`config.mk`:
```
export PLATFORM = asap7
export DESIGN_NAME = ctrl_pipe_unit_flat
export DESIGN_NICKNAME = d
export VERILOG_FILES = /design/src/rtl/ctrl_pipe_unit_if.sv /design/src/rtl/ctrl_pipe_unit.sv /design/src/flat_wrapper.sv
export SDC_FILE = /design/constraint.sdc
export NUM_CORES = 1
export LEC_CHECK = 0
export BUFFER_PORTS_ARGS = -buffer_cell BUFx2_ASAP7_75t_R
export CORE_UTILIZATION = 50
export CORNER = TC
export CTS_CLUSTER_DIAMETER = 40
export DETAILED_ROUTE_END_ITERATION = 10
export PLACE_DENSITY = 0.78
export SETUP_SLACK_MARGIN = 15.0
export SLEW_MARGIN = 30
export SYNTH_ARGS = -nofsm -noshare
export SYNTH_HDL_FRONTEND = slang
export SYNTH_SLANG_ARGS = --single-unit
```
`constraint.sdc`:
```
# times in ps, capacitances in fF
create_clock -name CLK -period 307 [get_ports CLK]
set_input_delay 61.4 -clock CLK [delete_from_list [all_inputs] [get_ports CLK]]
set_output_delay 61.4 -clock CLK [all_outputs]
set_load 0.5 [all_outputs]
```
`src/rtl/ctrl_pipe_unit_if.sv`:
```
`default_nettype none
// +--------------------------------------------------------------------------+
// | ctrl_pipe_unit_if : fetch handshake + decoded control bundle (llsc only   |
// | with CTRL_PIPE_LLSC_EN)                                   Rev 1.0         |
// +--------------------------------------------------------------------------+
interface ctrl_pipe_unit_if #(
   parameter int WORD_W = 32,
   parameter int REG_W  = 5,
   parameter int IMM_W  = 16
);
   logic              instr_valid;
   logic              instr_ready;
   logic [WORD_W-1:0] instruction;
   logic              stall;
   logic              flush;
   logic              dhit;
   logic              out_valid;
   logic [3:0]        ALUop;
   logic [1:0]        ALUsrc;
   logic [1:0]        pcsrc;
   logic [1:0]        RegDest;
   logic              MemtoReg, WEN, dREN, dWEN, jal, extop, LUI, BEQ, branch, itype;
   logic [REG_W-1:0]  rs, rt, rd, shamt;
   logic [IMM_W-1:0]  immed;
   logic              halt;
   logic              busy;
`ifdef CTRL_PIPE_LLSC_EN
   logic              llsc;
`endif

   modport master (
      output instr_valid, instruction, stall, flush, dhit,
      input  instr_ready, out_valid, ALUop, ALUsrc, pcsrc, RegDest, MemtoReg, WEN,
             dREN, dWEN, jal, extop, LUI, BEQ, branch, itype, rs, rt, rd, shamt,
             immed, halt, busy
`ifdef CTRL_PIPE_LLSC_EN
      , input llsc
`endif
   );

   modport slave (
      input  instr_valid, instruction, stall, flush, dhit,
      output instr_ready, out_valid, ALUop, ALUsrc, pcsrc, RegDest, MemtoReg, WEN,
             dREN, dWEN, jal, extop, LUI, BEQ, branch, itype, rs, rt, rd, shamt,
             immed, halt, busy
`ifdef CTRL_PIPE_LLSC_EN
      , output llsc
`endif
   );
endinterface
`default_nettype wire

```
`src/rtl/ctrl_pipe_unit.sv`:
```
`default_nettype none
// +--------------------------------------------------------------------------+
// | ctrl_pipe_unit : MIPS decode + PIPE_DEPTH control stages with mem-op      |
// | sequencer. Optional LL/SC via CTRL_PIPE_LLSC_EN.          Rev 1.0         |
// +--------------------------------------------------------------------------+
module ctrl_pipe_unit #(
   parameter int WORD_W     = 32,
   parameter int REG_W      = 5,
   parameter int IMM_W      = 16,
   parameter int PIPE_DEPTH = 2
) (
   input  logic            CLK,
   input  logic            RST,
   ctrl_pipe_unit_if.slave bus
);
   typedef enum logic [1:0] {RUN = 2'd0, MEMWAIT = 2'd1, HALTED = 2'd2} state_t;

   localparam logic [3:0] ALU_SLL = 4'd0, ALU_SRL = 4'd1, ALU_ADD = 4'd2, ALU_SUB = 4'd3,
                          ALU_AND = 4'd4, ALU_OR  = 4'd5, ALU_XOR = 4'd6, ALU_NOR = 4'd7,
                          ALU_SLT = 4'd8, ALU_SLTU = 4'd9;

   typedef struct packed {
      logic [3:0]       ALUop;
      logic [1:0]       ALUsrc;
      logic [1:0]       pcsrc;
      logic [1:0]       RegDest;
      logic             MemtoReg, WEN, dREN, dWEN, jal, extop, LUI, BEQ, branch, itype;
      logic             is_halt;
`ifdef CTRL_PIPE_LLSC_EN
      logic             llsc;
`endif
      logic [REG_W-1:0] rs, rt, rd, shamt;
      logic [IMM_W-1:0] immed;
   } ctrl_t;

   ctrl_t                 dec, in_d, last_d, tail;
   ctrl_t                 stage_q [PIPE_DEPTH];
   logic [PIPE_DEPTH-1:0] valid_q;
   state_t                state_q;
   logic                  halt_q;
   logic                  last_v_d, ready, accept, advance, r_ok;
   logic [5:0]            op, funct;
   logic [3:0]            alu;
   logic                  unused_tail_halt;

   assign op    = bus.instruction[31:26];
   assign funct = bus.instruction[5:0];

   always_comb begin
      dec       = '0;
      alu       = ALU_ADD;
      r_ok      = 1'b1;
      dec.rs    = REG_W'(bus.instruction[25:21]);
      dec.rt    = REG_W'(bus.instruction[20:16]);
      dec.rd    = REG_W'(bus.instruction[15:11]);
      dec.shamt = REG_W'(bus.instruction[10:6]);
      dec.immed = IMM_W'(bus.instruction[15:0]);
      case (op)
         6'h00: begin
            case (funct)
               6'h00:        alu = ALU_SLL;
               6'h02:        alu = ALU_SRL;
               6'h20, 6'h21: alu = ALU_ADD;
               6'h22, 6'h23: alu = ALU_SUB;
               6'h24:        alu = ALU_AND;
               6'h25:        alu = ALU_OR;
               6'h26:        alu = ALU_XOR;
               6'h27:        alu = ALU_NOR;
               6'h2A:        alu = ALU_SLT;
               6'h2B:        alu = ALU_SLTU;
               6'h08: begin  r_ok = 1'b0; dec.pcsrc = 2'd2; end
               default:      r_ok = 1'b0;
            endcase
            if (r_ok) begin
               dec.ALUop   = alu;
               dec.RegDest = 2'd1;
               dec.WEN     = 1'b1;
               dec.ALUsrc  = (funct == 6'h00 || funct == 6'h02) ? 2'd2 : 2'd0;
            end
         end
         6'h02: dec.pcsrc = 2'd3;
         6'h03: begin dec.pcsrc = 2'd3; dec.jal = 1'b1; dec.RegDest = 2'd2; dec.WEN = 1'b1; end
         6'h04: begin dec.BEQ = 1'b1; dec.branch = 1'b1; dec.pcsrc = 2'd1; dec.ALUop = ALU_SUB; end
         6'h05: begin dec.branch = 1'b1; dec.pcsrc = 2'd1; dec.ALUop = ALU_SUB; end
         6'h09, 6'h0A, 6'h0B, 6'h0C, 6'h0D, 6'h0E: begin
            dec.itype  = 1'b1;
            dec.WEN    = 1'b1;
            dec.ALUsrc = 2'd1;
            dec.extop  = (op <= 6'h0B);  // arithmetic/compare sign-extend, logicals zero-extend
            case (op)
               6'h09:   dec.ALUop = ALU_ADD;
               6'h0A:   dec.ALUop = ALU_SLT;
               6'h0B:   dec.ALUop = ALU_SLTU;
               6'h0C:   dec.ALUop = ALU_AND;
               6'h0D:   dec.ALUop = ALU_OR;
               default: dec.ALUop = ALU_XOR;
            endcase
         end
         6'h0F: begin dec.LUI = 1'b1; dec.WEN = 1'b1; dec.ALUsrc = 2'd1; end
         6'h23: begin
            dec.dREN = 1'b1; dec.MemtoReg = 1'b1; dec.WEN = 1'b1;
            dec.ALUsrc = 2'd1; dec.extop = 1'b1; dec.ALUop = ALU_ADD;
         end
         6'h2B: begin dec.dWEN = 1'b1; dec.ALUsrc = 2'd1; dec.extop = 1'b1; dec.ALUop = ALU_ADD; end
`ifdef CTRL_PIPE_LLSC_EN
         6'h30: begin
            dec.dREN = 1'b1; dec.MemtoReg = 1'b1; dec.WEN = 1'b1; dec.llsc = 1'b1;
            dec.ALUsrc = 2'd1; dec.extop = 1'b1; dec.ALUop = ALU_ADD;
         end
         6'h38: begin
            dec.dWEN = 1'b1; dec.WEN = 1'b1; dec.llsc = 1'b1;
            dec.ALUsrc = 2'd1; dec.extop = 1'b1; dec.ALUop = ALU_ADD;
         end
`endif
         6'h3F:   dec.is_halt = 1'b1;
         default: ;
      endcase
   end

   assign ready   = (state_q == RUN) && !bus.stall && !bus.flush && !halt_q;
   assign accept  = bus.instr_valid && ready;
   assign advance = !bus.flush && !bus.stall &&
                    ((state_q == RUN) || (state_q == MEMWAIT && bus.dhit));
   // Bubbles carry an all-zero bundle so side-effect controls never leak out.
   assign in_d    = accept ? dec : '0;

   if (PIPE_DEPTH == 1) begin : g_tail_direct
      assign last_d   = in_d;
      assign last_v_d = accept;
   end else begin : g_tail_shift
      assign last_d   = stage_q[PIPE_DEPTH-2];
      assign last_v_d = valid_q[PIPE_DEPTH-2];
   end

   always_ff @(posedge CLK or posedge RST) begin
      if (RST) begin
         for (int i = 0; i < PIPE_DEPTH; i++) stage_q[i] <= '0;
         valid_q <= '0;
         state_q <= RUN;
         halt_q  <= 1'b0;
      end else if (bus.flush || state_q == HALTED) begin
         for (int i = 0; i < PIPE_DEPTH; i++) stage_q[i] <= '0;
         valid_q <= '0;
         if (state_q == MEMWAIT) state_q <= RUN;
      end else if (advance) begin
         stage_q[0] <= in_d;
         valid_q[0] <= accept;
         for (int i = 1; i < PIPE_DEPTH; i++) begin
            stage_q[i] <= stage_q[i-1];
            valid_q[i] <= valid_q[i-1];
         end
         if (last_v_d && last_d.is_halt) begin
            state_q <= HALTED;
            halt_q  <= 1'b1;
            for (int i = 0; i < PIPE_DEPTH - 1; i++) begin
               stage_q[i] <= '0;
               valid_q[i] <= 1'b0;
            end
         end else if (last_v_d && (last_d.dREN || last_d.dWEN)) begin
            state_q <= MEMWAIT;
         end else begin
            state_q <= RUN;
         end
      end
   end

   assign tail             = stage_q[PIPE_DEPTH-1];
   assign unused_tail_halt = tail.is_halt;

   assign bus.instr_ready = ready;
   assign bus.out_valid   = valid_q[PIPE_DEPTH-1];
   assign bus.ALUop       = tail.ALUop;
   assign bus.ALUsrc      = tail.ALUsrc;
   assign bus.pcsrc       = tail.pcsrc;
   assign bus.RegDest     = tail.RegDest;
   assign bus.MemtoReg    = tail.MemtoReg;
   assign bus.WEN         = tail.WEN;
   assign bus.dREN        = tail.dREN;
   assign bus.dWEN        = tail.dWEN;
   assign bus.jal         = tail.jal;
   assign bus.extop       = tail.extop;
   assign bus.LUI         = tail.LUI;
   assign bus.BEQ         = tail.BEQ;
   assign bus.branch      = tail.branch;
   assign bus.itype       = tail.itype;
   assign bus.rs          = tail.rs;
   assign bus.rt          = tail.rt;
   assign bus.rd          = tail.rd;
   assign bus.shamt       = tail.shamt;
   assign bus.immed       = tail.immed;
   assign bus.halt        = halt_q;
   assign bus.busy        = (|valid_q) || (state_q != RUN);
`ifdef CTRL_PIPE_LLSC_EN
   assign bus.llsc        = tail.llsc;
`endif
endmodule
`default_nettype wire
```
`src/flat_wrapper.sv`:
```
// flat-port wrapper written by rule: the top's interface ports become plain ports
module ctrl_pipe_unit_flat 
#(
   parameter int WORD_W     = 32,
   parameter int REG_W      = 5,
   parameter int IMM_W      = 16,
   parameter int PIPE_DEPTH = 2
)
  (CLK, RST, bus_instr_valid, bus_instruction, bus_stall, bus_flush, bus_dhit, bus_instr_ready, bus_out_valid, bus_ALUop, bus_ALUsrc, bus_pcsrc, bus_RegDest, bus_MemtoReg, bus_WEN, bus_dREN, bus_dWEN, bus_jal, bus_extop, bus_LUI, bus_BEQ, bus_branch, bus_itype, bus_rs, bus_rt, bus_rd, bus_shamt, bus_immed, bus_halt, bus_busy);
  ctrl_pipe_unit_if #(.WORD_W(WORD_W), .REG_W(REG_W), .IMM_W(IMM_W)) bus_i ();
  input  logic CLK;
  input  logic RST;
  input wire logic [$bits(bus_i.instr_valid)-1:0] bus_instr_valid;
  input wire logic [$bits(bus_i.instruction)-1:0] bus_instruction;
  input wire logic [$bits(bus_i.stall)-1:0] bus_stall;
  input wire logic [$bits(bus_i.flush)-1:0] bus_flush;
  input wire logic [$bits(bus_i.dhit)-1:0] bus_dhit;
  output wire logic [$bits(bus_i.instr_ready)-1:0] bus_instr_ready;
  output wire logic [$bits(bus_i.out_valid)-1:0] bus_out_valid;
  output wire logic [$bits(bus_i.ALUop)-1:0] bus_ALUop;
  output wire logic [$bits(bus_i.ALUsrc)-1:0] bus_ALUsrc;
  output wire logic [$bits(bus_i.pcsrc)-1:0] bus_pcsrc;
  output wire logic [$bits(bus_i.RegDest)-1:0] bus_RegDest;
  output wire logic [$bits(bus_i.MemtoReg)-1:0] bus_MemtoReg;
  output wire logic [$bits(bus_i.WEN)-1:0] bus_WEN;
  output wire logic [$bits(bus_i.dREN)-1:0] bus_dREN;
  output wire logic [$bits(bus_i.dWEN)-1:0] bus_dWEN;
  output wire logic [$bits(bus_i.jal)-1:0] bus_jal;
  output wire logic [$bits(bus_i.extop)-1:0] bus_extop;
  output wire logic [$bits(bus_i.LUI)-1:0] bus_LUI;
  output wire logic [$bits(bus_i.BEQ)-1:0] bus_BEQ;
  output wire logic [$bits(bus_i.branch)-1:0] bus_branch;
  output wire logic [$bits(bus_i.itype)-1:0] bus_itype;
  output wire logic [$bits(bus_i.rs)-1:0] bus_rs;
  output wire logic [$bits(bus_i.rt)-1:0] bus_rt;
  output wire logic [$bits(bus_i.rd)-1:0] bus_rd;
  output wire logic [$bits(bus_i.shamt)-1:0] bus_shamt;
  output wire logic [$bits(bus_i.immed)-1:0] bus_immed;
  output wire logic [$bits(bus_i.halt)-1:0] bus_halt;
  output wire logic [$bits(bus_i.busy)-1:0] bus_busy;
  assign bus_i.instr_valid = bus_instr_valid;
  assign bus_i.instruction = bus_instruction;
  assign bus_i.stall = bus_stall;
  assign bus_i.flush = bus_flush;
  assign bus_i.dhit = bus_dhit;
  assign bus_instr_ready = bus_i.instr_ready;
  assign bus_out_valid = bus_i.out_valid;
  assign bus_ALUop = bus_i.ALUop;
  assign bus_ALUsrc = bus_i.ALUsrc;
  assign bus_pcsrc = bus_i.pcsrc;
  assign bus_RegDest = bus_i.RegDest;
  assign bus_MemtoReg = bus_i.MemtoReg;
  assign bus_WEN = bus_i.WEN;
  assign bus_dREN = bus_i.dREN;
  assign bus_dWEN = bus_i.dWEN;
  assign bus_jal = bus_i.jal;
  assign bus_extop = bus_i.extop;
  assign bus_LUI = bus_i.LUI;
  assign bus_BEQ = bus_i.BEQ;
  assign bus_branch = bus_i.branch;
  assign bus_itype = bus_i.itype;
  assign bus_rs = bus_i.rs;
  assign bus_rt = bus_i.rt;
  assign bus_rd = bus_i.rd;
  assign bus_shamt = bus_i.shamt;
  assign bus_immed = bus_i.immed;
  assign bus_halt = bus_i.halt;
  assign bus_busy = bus_i.busy;
  ctrl_pipe_unit #(.WORD_W(WORD_W), .REG_W(REG_W), .IMM_W(IMM_W), .PIPE_DEPTH(PIPE_DEPTH)) u_core (.CLK(CLK), .RST(RST), .bus(bus_i));
endmodule
```
After elaboration in Yosys (flattened, before gate mapping)
Index checks and enable logic that the tools add are counted.
{"block": "totals", "wordCells": 141, "output_inout_bits": 60, "regBits": 118}
{"block": "classes", "n_lt_le_gt_ge": 1, "bitwise": 1, "n_reduce_logical": 33, "mux": 35, "eq_ne": 29}
{"operator": "two-way mux 114 bit", "count": 2}
{"operator": "two-way mux 57 bit", "count": 2}
{"operator": "equality test 6 bit (second input constant)", "count": 13}
{"operator": "equality test 6 x 4 -> 1 bit (second input constant)", "count": 8}
{"operator": "case mux 4 bit (9 select lines)", "count": 1}
{"operator": "case mux 4 bit (5 select lines)", "count": 1}
{"operator": "equality test 6 x 2 -> 1 bit (second input constant)", "count": 3}
{"operator": "OR reduction 9 bit", "count": 2}
{"operator": "two-way mux 2 bit", "count": 8}
{"operator": "case mux 4 bit (4 select lines)", "count": 1}
{"operator": "two-way mux 1 bit", "count": 14}
{"operator": "equality test 6 x 3 -> 1 bit (second input constant)", "count": 2}
{"operator": "zero test 6 bit", "count": 2}
{"operator": "OR reduction 12 bit", "count": 1}
{"operator": "OR reduction 2 bit", "count": 5}
{"operator": "logical AND 1 bit", "count": 9}
{"operator": "case mux 2 bit (2 select lines)", "count": 2}
{"operator": "less-or-equal comparator 6 x 4 -> 1 bit (second input constant)", "count": 1}
{"operator": "two-way mux 6 bit", "count": 1}
{"operator": "case mux 2 bit (3 select lines)", "count": 1}
{"operator": "OR reduction 6 bit", "count": 1}
{"operator": "logical OR 1 bit", "count": 5}
{"operator": "case mux 1 bit (2 select lines)", "count": 2}
{"operator": "nonzero test 2 bit", "count": 2}
{"operator": "other kinds (8)", "count": 10}

Longest topological paths before layout
Gate-level depths: netlist (run 1).
{"block": "depth", "word_depth": 10, "depth_mapped": 7, "ltp_nobuf": 5}

Worst setup path after synthesis (run 1)
OpenSTA, ideal clock, no wires.
{"block": "synth_path", "path_type": "flip-flop to flip-flop", "start": "register u_core.valid_q[0]", "end": "register u_core.stage_q (netlist bit u_core.last_d[52])", "arrival_ps": 245.9, "path_buffers": 1, "setup_slack_ps": 33.4, "synth_period_minus_slack_ps": 273.6, "stages_incl_launch_ff": 7, "cell_sequence": "DFFASRHQNx1 OA21x2 BUFx6f AND5x2 NAND3x1 OR4x1 OAI21x1"}
{"block": "synth_via", "elab_chain_len": 4}
{"element": "start: declaration", "line_no": "ctrl_pipe_unit.sv:38", "rtl": "logic [PIPE_DEPTH-1:0] valid_q;"}
{"element": "start signal: assignment", "line_no": "ctrl_pipe_unit.sv:147", "rtl": "valid_q[0] <= accept;"}
{"element": "start signal: indexed assignment", "line_no": "ctrl_pipe_unit.sv:150", "rtl": "valid_q[i] <= valid_q[i-1];"}
{"element": "logical AND 1 bit", "line_no": "ctrl_pipe_unit.sv:152", "rtl": "if (last_v_d && last_d.is_halt) begin"}
{"element": "two-way mux 57 bit", "line_no": "ctrl_pipe_unit.sv:152"}
{"element": "two-way mux 114 bit", "line_no": "ctrl_pipe_unit.sv:145", "rtl": "end else if (advance) begin"}
{"element": "two-way mux 114 bit", "line_no": "ctrl_pipe_unit.sv:141", "rtl": "end else if (bus.flush || state_q == HALTED) begin"}
{"element": "end signal: indexed assignment", "line_no": "ctrl_pipe_unit.sv:149", "rtl": "stage_q[i] <= stage_q[i-1];"}
{"element": "end: declaration", "line_no": "ctrl_pipe_unit.sv:37", "rtl": "ctrl_t stage_q [PIPE_DEPTH];"}
Every way passes these cells. The select of a mux whose other input is x is not followed.
A chain may end at the register's enable or synchronous reset.

Final worst setup path (run 1)
{"block": "layout_path", "start": "register u_core.state_q[0]", "end": "output bus_busy"}
{"block": "layout_via", "elab_chain_len": 2}
{"element": "start: declaration", "line_no": "ctrl_pipe_unit.sv:39", "rtl": "state_t state_q;"}
{"element": "start signal: assignment", "line_no": "ctrl_pipe_unit.sv:139", "rtl": "state_q <= RUN;"}
{"element": "start signal: assignment", "line_no": "ctrl_pipe_unit.sv:144", "rtl": "if (state_q == MEMWAIT) state_q <= RUN;"}
{"element": "start signal: assignment", "line_no": "ctrl_pipe_unit.sv:153", "rtl": "state_q <= HALTED;"}
{"element": "nonzero test 2 bit", "line_no": "ctrl_pipe_unit.sv:192", "rtl": "assign bus.busy = (|valid_q) || (state_q != RUN);"}
{"element": "logical OR 1 bit", "line_no": "ctrl_pipe_unit.sv:192"}
{"element": "end: declaration", "line_no": "flat_wrapper.sv:40", "rtl": "output wire logic [$bits(bus_i.busy)-1:0] bus_busy;"}
Every way passes these cells.

==> results of run 1 <==
-- routing by layer --
metal	up-vias	GRT usage, %
M1	1648	-
M2	2553	21.3
M3	359	18.2
M4	66	2.39
M5	0	3.29
M6	0	0
M7	-	0
-- per-stage QoR --
step	worst slack [ps]	cells	hold slack (ps)
floorplan	33.4	500	55.1
global placement	38.9	657	56.2
detailed placement	35.3	657	56.5
CTS	30.2	677	14.5
global route	21.3	677	10.2
finish	26.7	677	12.0
-- how the worst min path moves through the flow --
stage,to,cells past startpoint,slack (ps)
after CTS,u_core.last_d[7],2,14
after detailed placement,u_core.bus.immed[13],1,56
after global routing,u_core.last_d[28],2,10
after global placement,u_core.bus.rs[1],1,56
after floorplan,u_core.bus.ALUop[1],1,55
final,u_core.bus.immed[14],2,12
-- logic make-up (layout without fill, tap and decap cells) --
kind of cell / after synthesis / count (layout)
compound gates: 113 / 113
simple gates: 57 / 57
xor+xnor: 1 / 1
flops: 94 / 94
buf+inv: 141 / 236
other cells: 1 / 94
-- flip-flops by register name, summed over array words and instances (netlist names), 2 cells and up --
signal / cells
u_core.last_d: 45
u_core.bus.immed: 15
u_core.bus.rs: 5
u_core.bus.rt: 5
u_core.bus.ALUop: 4
u_core.bus.ALUsrc: 2
u_core.bus.pcsrc: 2
u_core.state_q: 2
u_core.valid_q: 2
-- worst max-delay path: stages (launching register included) --
cell         delay, ps
DFFASRHQNx1         64
BUFx3               26
AND4x2              37
INVx1                9
BUFx2               18
-- area by class of cell --
cell class | instances | area, µm² | share of cell area [%]
Multi-Input combinational cell | 171 | 20.3 | 26.1
Inverter | 103 | 4.53 | 5.84
Timing Repair Buffer | 118 | 9.20 | 11.9
Sequential cell | 94 | 35.6 | 45.9
Clock inverter | 3 | 0.248 | 0.319
Tie cell | 94 | 4.11 | 5.30
Clock buffer | 12 | 1.24 | 1.60
Tap cell | 82 | 2.39 | 3.08
-- power groups by stage --
stage	sequential [mW]	combinational [mW]	clock, mW
after floorplan	0.204	0.0413	0
after global placement	0.204	0.0572	0
after detailed placement	0.204	0.0581	0
after CTS	0.196	0.0589	0.192
after global routing	0.196	0.0631	0.204
final	0.196	0.0597	0.191
-- synthesized netlist by cell type, drive strengths merged --
master / instances
BUF: 38
AND2: 9
AO32: 34
XOR2: 1
AND3: 11
NAND3: 1
AO221: 3
NAND2: 8
NOR2: 7
OA21: 3
AND4: 6
AO22: 7
OR5: 2
OR2: 1
OAI21: 2
AOI21: 3
DFFASRHQN: 94
OR4: 3
AO21: 11
INV: 103
OAI22: 47
OR3: 7
OA211: 3
AND5: 2
TIEHI: 1
-- repair_timing --
item | CTS | global route
gates resized for setup | 1 | 0
setup buffers | 5 | 0
endpoints found under the setup margin | 1 | 0
==> results.sh, run 1 <==
export IMPL_outcome="finished clean"
export IMPL_syn2layout_area_growth_pct=22.1
export IMPL_p_int_mw=0.289
export IMPL_slew_viol_final=0
export IMPL_final_cell_mix="INVx1, BUFx2, DFFASRHQNx1, TIEHIx1, OAI22x1"
export IMPL_start_kind="flip-flop"
export IMPL_synth_top_area_share_pct=56.1
export IMPL_postRouteAntennaNets=0
export IMPL_fillerInstances=633
export IMPL_rrSetupSlack_ps=29
export IMPL_grt_overflow=0
export IMPL_seq_area_frac_synth_pct=56.1
export IMPL_firstDrtPassIters=3
export IMPL_fin_nets=629
export IMPL_min_path_type="primary input to async pin"
export IMPL_r2r_cells=5
export IMPL_r2r_end="u_core.last_d[55]"
export IMPL_syn_inst=407
export IMPL_drc_errors=0
export IMPL_top_layer="M5"
export IMPL_grt_usage_pct=9.15
export IMPL_wl_m4_um=142
export IMPL_port_buffer_count=97
export IMPL_cts_clk_slew_worst_paths_ps=28
export IMPL_die_width_um=13.3
export IMPL_synth_fa_ha_area_share_pct=0
export IMPL_tightest_slew_ps=138
export IMPL_seq_power_share_pct=43.9
export IMPL_synthSimpleGateAreaFrac_pct=8.81
export IMPL_grt_setup_unrepaired="false"
export IMPL_grt_max_degree=40
export IMPL_n_antenna_cell=0
export IMPL_p_sw_share_pct=35.3
export IMPL_synth_area_per_cell_um2=0.156
export IMPL_cts_root_buf="BUFx4"
export IMPL_syn_area_um2=63.5
export IMPL_period_share_pct=91.3
export IMPL_r2r_start="u_core.valid_q[0]"
export IMPL_dp_hpwl_um=958
export IMPL_die_height_um=13.3
export IMPL_gp_congestion=0.562
export IMPL_ios=98
export IMPL_synthXorXnorAreaFrac_pct=0.252
export IMPL_wl_m3_um=649
export IMPL_detail_route_wl_per_cell_um=1.94
export IMPL_final_common_cell="INVx1"
export IMPL_path_max_fanout=4
export IMPL_postCtsHoldBufs=0
export IMPL_grt_pass1_vias=4412
export IMPL_start_util_pct=51.1
export IMPL_wirelength_m2_um=465
export IMPL_fin_worst_skew_ps=3.67
export IMPL_crit_required_ps=246
export IMPL_relSlewSlack_pct=57.0
export IMPL_total_power_mw=0.447
export IMPL_p_switching_mw=0.158
export IMPL_synth_largest_area_cell="DFFASRHQNx1"
export IMPL_max_freq_mhz=3570
export IMPL_final_area_um2=77.6
export IMPL_drv_cap=0
export IMPL_cts_sinks=94
export IMPL_clock_latency_ps=64
export IMPL_ys_top_cells_by_area="DFFASRHQNx1, OAI22x1, INVx1, AO32x1, BUFx2"
export IMPL_htree_levels=3
export IMPL_timing_hold_violations_final=0
export IMPL_irDropWorstVdd_mv=3.80
export IMPL_synth_compound_area_share_pct=22.8
export IMPL_grt_first_pass_wirelength_um=2120
export IMPL_endpoint_kind="output port"
export IMPL_vias=4626
export IMPL_clockPowerShare_pct=42.7
export IMPL_drtIter0Drc=107
export IMPL_routed_wl_um=1310
export IMPL_fin_util_pct=62.4
export IMPL_cts_made_buffers=9
export IMPL_startpoint="u_core.state_q[0]"
export IMPL_setup_viol=0
export IMPL_die_area_um2=176
export IMPL_crit_type="flip-flop to output port"
export IMPL_clockBufferDepth=2
export IMPL_crit_end="bus_busy"
export IMPL_synth_comb_area_leader="compound AO/OA/AOI/OAI gates"
export IMPL_synth_seq_cells=94
export IMPL_synth_cell_types=34
export IMPL_layout_drive_gt1_share_pct=27.6
export IMPL_power_density_nw_per_um2=5760
export IMPL_period_minus_slack_ps=280
export IMPL_via_per_inst=6.83
export IMPL_cts_tree="done"
export IMPL_pwr_share_comb_pct=13.4
export IMPL_power_leakage_nw=50.4
export IMPL_rows=41
export IMPL_core_um2=124
export IMPL_crit_arrival_ps=219
export IMPL_setup_tns_ps=0
export IMPL_dpl_instance_area_um2=75.7
export IMPL_ys_warn_count=1
Note: power is estimated with default switching activity, not from simulation.
==> inputs of run 2 (changes only) <==
--- a/config.mk
+++ b/config.mk
@@ -5,12 +5,13 @@
 export SDC_FILE = /design/constraint.sdc
 export NUM_CORES = 1
 export LEC_CHECK = 0
+export ABC_AREA = 1
 export BUFFER_PORTS_ARGS = -buffer_cell BUFx2_ASAP7_75t_R
-export CORE_UTILIZATION = 50
+export CORE_UTILIZATION = 51
 export CORNER = TC
 export CTS_CLUSTER_DIAMETER = 40
 export DETAILED_ROUTE_END_ITERATION = 10
-export PLACE_DENSITY = 0.78
+export PLACE_DENSITY = 0.79
 export SETUP_SLACK_MARGIN = 15.0
 export SLEW_MARGIN = 30
 export SYNTH_ARGS = -nofsm -noshare
==> run 2 against run 1 <==
Against the previous run: worst hold slack got worse by 2.8 ps; routed wire length rose by 0.69%; critical endpoint is now bus_instr_ready; setup slack got worse by 5.6 ps.
==> results.sh, run 2 <==
export IMPL_slew_viol_final=0
export IMPL_n_antenna_cell=0
export IMPL_ys_top_cells_by_area="DFFASRHQNx1, AO32x1, INVx1, BUFx2, NAND2x1"
export IMPL_syn_area_um2=65.5
export IMPL_ios=98
export IMPL_grt_pass1_vias=4476
export IMPL_start_kind="flip-flop"
export IMPL_wirelength_m2_um=409
export IMPL_die_height_um=13.3
export IMPL_final_cell_mix="INVx1, BUFx2, DFFASRHQNx1, TIEHIx1, AO32x1"
export IMPL_fin_util_pct=63.1
export IMPL_detail_route_wl_per_cell_um=1.88
export IMPL_start_util_pct=52.4
export IMPL_grt_usage_pct=9.37
export IMPL_vias=4744
export IMPL_dpl_instance_area_um2=76.6
export IMPL_postCtsHoldBufs=0
export IMPL_clockBufferDepth=2
export IMPL_synth_commonest_cells="INVx1, DFFASRHQNx1, AO32x1, BUFx2, NAND2x1"
export IMPL_power_density_nw_per_um2=6780
export IMPL_power_leakage_nw=51.6
export IMPL_via_per_inst=6.74
export IMPL_setup_viol=0
export IMPL_firstDrtPassIters=6
export IMPL_synth_top_area_share_pct=54.4
export IMPL_critical_path_top_delay_family="flip-flops"
export IMPL_fillerInstances=658
export IMPL_postRouteAntennaNets=0
export IMPL_grt_max_degree=47
export IMPL_tightest_slew_ps=129
export IMPL_crit_type="flip-flop to output port"
export IMPL_die_width_um=13.3
export IMPL_syn2layout_area_growth_pct=20.5
export IMPL_p_int_mw=0.334
export IMPL_yosysMostFrequentCell="INVx1"
export IMPL_htree_levels=3
export IMPL_grt_overflow=0
export IMPL_seq_area_frac_synth_pct=54.4
export IMPL_period_minus_slack_ps=286
export IMPL_setup_tns_ps=0
export IMPL_cp_slowest_cell="DFFASRHQNx1"
export IMPL_async_flop_share_pct=100
export IMPL_rows=41
export IMPL_period_share_pct=93.1
export IMPL_irDropWorstVdd_mv=4.24
export IMPL_routed_wl_um=1320
export IMPL_seq_area_um2=35.6
export IMPL_ys_warn_count=1
export IMPL_crit_required_ps=246
export IMPL_port_buffer_count=97
export IMPL_die_area_um2=178
export IMPL_synth_ff_type="DFFASRHQNx1"
export IMPL_fin_worst_skew_ps=4.69
export IMPL_wl_m4_um=167
export IMPL_dp_hpwl_um=986
export IMPL_synth_largest_area_cell="DFFASRHQNx1"
export IMPL_cts_sinks=94
export IMPL_outcome="finished clean"
export IMPL_endpoint_kind="output port"
export IMPL_final_area_um2=78.9
export IMPL_timing_hold_violations_final=0
export IMPL_clockPowerShare_pct=38.0
export IMPL_grt_setup_unrepaired="true"
export IMPL_max_freq_mhz=3500
export IMPL_min_path_type="primary input to flip-flop"
export IMPL_slowest_delay_ps=66
export IMPL_drv_cap=0
export IMPL_path_cells="AND2x2 -> AND3x4 -> BUFx6f -> BUFx2"
export IMPL_gp_congestion=0.507
export IMPL_synth_cell_types=29
export IMPL_cts_root_buf="BUFx4"
export IMPL_syn_inst=438
export IMPL_crit_arrival_ps=224
export IMPL_fin_nets=655
export IMPL_seq_power_share_pct=42.0
export IMPL_clock_latency_ps=66
export IMPL_cts_tree="done"
export IMPL_final_common_cell="INVx1"
export IMPL_pwr_share_comb_pct=20.0
export IMPL_synth_seq_cells=94
export IMPL_wl_m3_um=689
export IMPL_multi_input_area_um2=21.2
export IMPL_grt_first_pass_wirelength_um=2160
export IMPL_crit_buf_inv=2
export IMPL_relSlewSlack_pct=59.6
export IMPL_p_sw_share_pct=37.6
export IMPL_cts_clk_slew_worst_paths_ps=28
export IMPL_path_max_fanout=5
export IMPL_layout_drive_gt1_share_pct=24.9
export IMPL_drtIter0Drc=129
export IMPL_p_switching_mw=0.201
export IMPL_synth_area_per_cell_um2=0.149
export IMPL_core_um2=125
export IMPL_drc_errors=0
export IMPL_largest_reg_flops=45
export IMPL_cts_made_buffers=9
## run 2: metrics by stage
step	worst slack (ps)	hold slack, ps	total power, mW	std cells
after floorplan	79.8	54.8	0.312	531
after global placement	50.4	57.2	0.332	683
after detailed placement	47.6	57.1	0.334	683
after CTS	15.3	7.82	0.534	701
after global routing	13.6	5.97	0.554	704
final	21.1	9.13	0.535	704
## run 2: path summary, 6_finish.rpt
path / from / endpoint / slack, ps / depth (start not counted)
min in group asynchronous: RST / u_core.bus.jal / 15 / 2
hold / removal: bus_instruction[26] / u_core.last_d[39] / 9 / 2
setup / recovery: u_core.state_q[1] / bus_instr_ready / 21 / 4
max in group asynchronous: RST / u_core.last_d[38] / 188 / 3
hold reg to reg: u_core.last_d[41] / u_core.last_d[41] / 55 / 1
setup reg to reg: u_core.state_q[0] / u_core.bus.immed[5] / 41 / 6
## run 2: timing repair
| action | 4_1_cts | 5_1_grt |
|---|---|---|
| pin swaps | 1 | 1 |
| setup endpoints to repair | 1 | 2 |
| setup buffers | 2 | 3 |
| gates resized for setup | 3 | 1 |
| endpoints found under the hold margin | 0 | 0 |
## run 2: cell families after synthesis
kind of cell / share of synthesized area (%)
simple gates: 12.7
buf+inv: 13.2
compound gates: 19.6
flops: 54.4
other cells: 0.0668
## run 2: power by group through the flow
| stage | clock [mW] | sequential [mW] | combinational (mW) |
|---|---|---|---|
| final | 0.203 | 0.224 | 0.107 |
| after global routing | 0.216 | 0.225 | 0.113 |
| after CTS | 0.205 | 0.224 | 0.105 |
| after detailed placement | 0 | 0.232 | 0.102 |
| after global placement | 0 | 0.232 | 0.100 |
| after floorplan | 0 | 0.232 | 0.0805 |
## run 2: layout make-up
type	count	share of cell area, %
inverter	116	6.58
tie	94	5.21
multi-input combinational	189	26.9
sequential	94	45.2
clock inverter	6	0.684
timing repair buffer	113	11.0
tap	82	3.03
clock buffer	10	1.42
## run 2: layer usage
layer	share of wire (%)	GRT usage, %	up-vias
M2	31	20.7	2579
M6	0	0	0
M3	52	19.6	382
M1	-	-	1722
M4	13	2.19	61
M5	4.1	3.57	0
M7	0	0	-
==> inputs of run 3 (changes only) <==
--- a/config.mk
+++ b/config.mk
@@ -7,11 +7,11 @@
 export LEC_CHECK = 0
 export ABC_AREA = 1
 export BUFFER_PORTS_ARGS = -buffer_cell BUFx2_ASAP7_75t_R
-export CORE_UTILIZATION = 51
+export CORE_UTILIZATION = 55
 export CORNER = TC
 export CTS_CLUSTER_DIAMETER = 40
 export DETAILED_ROUTE_END_ITERATION = 10
-export PLACE_DENSITY = 0.79
+export PLACE_DENSITY = 0.81
 export SETUP_SLACK_MARGIN = 15.0
 export SLEW_MARGIN = 30
 export SYNTH_ARGS = -nofsm -noshare
==> constraint.sdc (replaced) <==
# times in ps, capacitances in fF
create_clock -name CLK -period 299 [get_ports CLK]
set_input_delay 59.8 -clock CLK [delete_from_list [all_inputs] [get_ports CLK]]
set_output_delay 59.8 -clock CLK [all_outputs]
set_load 0.5 [all_outputs]
==> run 3 against run 2 <==
Against the previous run: clock-buffer cell count grew 4; sequential share of layout area is 0.18 points higher; first-iteration DRC count up 18%; via count shrank 2.0%; final cell count shrank 0.71%; die area is 6.2% lower; non-clock buffer count decreased by 3; core utilization up 3.9 points; power up 4.1%; worst hold slack better by 1.4 ps; clock power up 8%.
==> results.sh, run 3 (same netlist as run 2, synthesis figures left out) <==
export IMPL_postRouteAntennaNets=0
export IMPL_p_sw_share_pct=34.5
export IMPL_grt_usage_pct=9.45
export IMPL_min_path_type="primary input to flip-flop"
export IMPL_fin_nets=652
export IMPL_start_kind="flip-flop"
export IMPL_final_common_cell="INVx1"
export IMPL_start_util_pct=55.9
export IMPL_routed_wl_um=1260
export IMPL_vias=4647
export IMPL_drv_cap=0
export IMPL_p_int_mw=0.364
export IMPL_layout_drive_gt1_share_pct=24.4
export IMPL_cts_tree="done"
export IMPL_htree_levels=3
export IMPL_timing_hold_violations_final=0
export IMPL_slew_viol_final=0
export IMPL_syn2layout_area_growth_pct=20.0
export IMPL_cts_root_buf="BUFx4"
export IMPL_ios=98
export IMPL_endpoint_kind="output port"
export IMPL_grt_setup_unrepaired="true"
export IMPL_r2r_start="u_core.state_q[1]"
export IMPL_die_width_um=12.9
export IMPL_cts_sinks=94
export IMPL_power_leakage_nw=51.1
export IMPL_gp_congestion=0.525
export IMPL_setup_viol=0
export IMPL_clockBufferDepth=2
export IMPL_grt_first_pass_wirelength_um=2060
export IMPL_tightest_slew_ps=118
export IMPL_outcome="finished clean"
export IMPL_pwr_share_comb_pct=19.1
export IMPL_dp_hpwl_um=939
export IMPL_p_switching_mw=0.192
export IMPL_drtIter0Drc=152
export IMPL_seq_power_share_pct=41.4
export IMPL_setup_tns_ps=0
export IMPL_via_per_inst=6.65
export IMPL_detail_route_wl_per_cell_um=1.80
export IMPL_largest_reg_flops=45
export IMPL_relSlewSlack_pct=63.1
export IMPL_irDropWorstVdd_mv=3.99
export IMPL_total_power_mw=0.557
export IMPL_grt_max_degree=47
export IMPL_crit_type="flip-flop to output port"
export IMPL_die_height_um=12.9
export IMPL_rows=40
export IMPL_postCtsHoldBufs=0
export IMPL_fin_worst_skew_ps=3.15
export IMPL_clock_latency_ps=63
export IMPL_grt_overflow=0
export IMPL_port_buffer_count=97
export IMPL_path_cells="INVx1 -> OR4x1 -> BUFx2"
export IMPL_power_density_nw_per_um2=7090
export IMPL_firstDrtPassIters=4
export IMPL_slowest_delay_ps=69
export IMPL_cts_made_buffers=9
export IMPL_period_minus_slack_ps=278
export IMPL_crit_required_ps=239
export IMPL_startpoint="u_core.state_q[0]"
export IMPL_fin_util_pct=67.0
export IMPL_max_freq_mhz=3600
export IMPL_grt_pass1_vias=4413
export IMPL_min_from="bus_instruction[26]"
export IMPL_drc_errors=0
export IMPL_path_max_fanout=4
export IMPL_cp_slowest_cell="DFFASRHQNx1"
export IMPL_fillerInstances=589
export IMPL_n_antenna_cell=0
export IMPL_clockPowerShare_pct=39.5
export IMPL_die_area_um2=167
export IMPL_final_cell_mix="INVx1, BUFx2, DFFASRHQNx1, TIEHIx1, AO32x1"
export IMPL_period_share_pct=92.9
export IMPL_core_um2=117
export IMPL_cts_clk_slew_worst_paths_ps=26
export IMPL_crit_arrival_ps=218
==> run 3: per-stage QoR <==
stage	hold slack [ps]	cells	area (µm²)	setup slack, ps
3_3_place_gp	57.2	680	76.4	42.5
5_1_grt	6.88	699	78.6	12.8
2_1_floorplan	54.5	531	69.6	71.8
4_1_cts	9.38	697	78.4	18.1
6_report	10.5	699	78.6	21.3
3_5_place_dp	57.0	680	76.4	38.6
==> run 3: layer usage <==
layer / wire length [µm] / track usage (%)
M7: 0 / 0
M6: 0 / 0
M5: 53 / 3.20
M4: 167 / 2.67
M3: 640 / 19.3
M2: 399 / 21.4
==> run 3: what timing repair did <==
action / CTS / global route
resized for setup: 1 / 0
gates cloned: 0 / 0
pin swaps: 0 / 1
setup endpoints to repair: 2 / 2
setup buffers: 1 / 2
endpoints found under the hold margin: 0 / 0
==> run 3: final timing paths <==
kind	end	slack, ps	cells after the start
setup / recovery	bus_busy	21	3
hold / removal	u_core.last_d[39]	10	2
setup reg to reg	u_core.last_d[53]	48	6
hold reg to reg	u_core.last_d[52]	56	1
max in group asynchronous	u_core.valid_q[0]	185	3
min in group asynchronous	u_core.bus.immed[12]	14	2
==> run 3: area by class of cell <==
class                      instances  area (µm²)  share of cell area (%)
clock buffer                      14        1.65                    2.10
clock inverter                     2       0.146                   0.186
inverter                         116        5.18                    6.59
multi-input combinational        189        21.2                    27.0
sequential                        94        35.6                    45.4
tap                               80        2.33                    2.97
tie                               94        4.11                    5.23
timing repair buffer             110        8.27                    10.5
==> run 3: power by group through the flow <==
stage	registers [mW]	logic [mW]	clock network [mW]
after floorplan	0.238	0.0826	0
after global placement	0.238	0.102	0
after detailed placement	0.238	0.103	0
after CTS	0.231	0.104	0.222
after global routing	0.231	0.113	0.232
final	0.231	0.106	0.220
==> run 3: worst max-delay path: cells and delay by family, from the launching register on <==
family,cells,cell delay [ps]
flops,1,69
buf+inv,2,42
simple gates,1,43
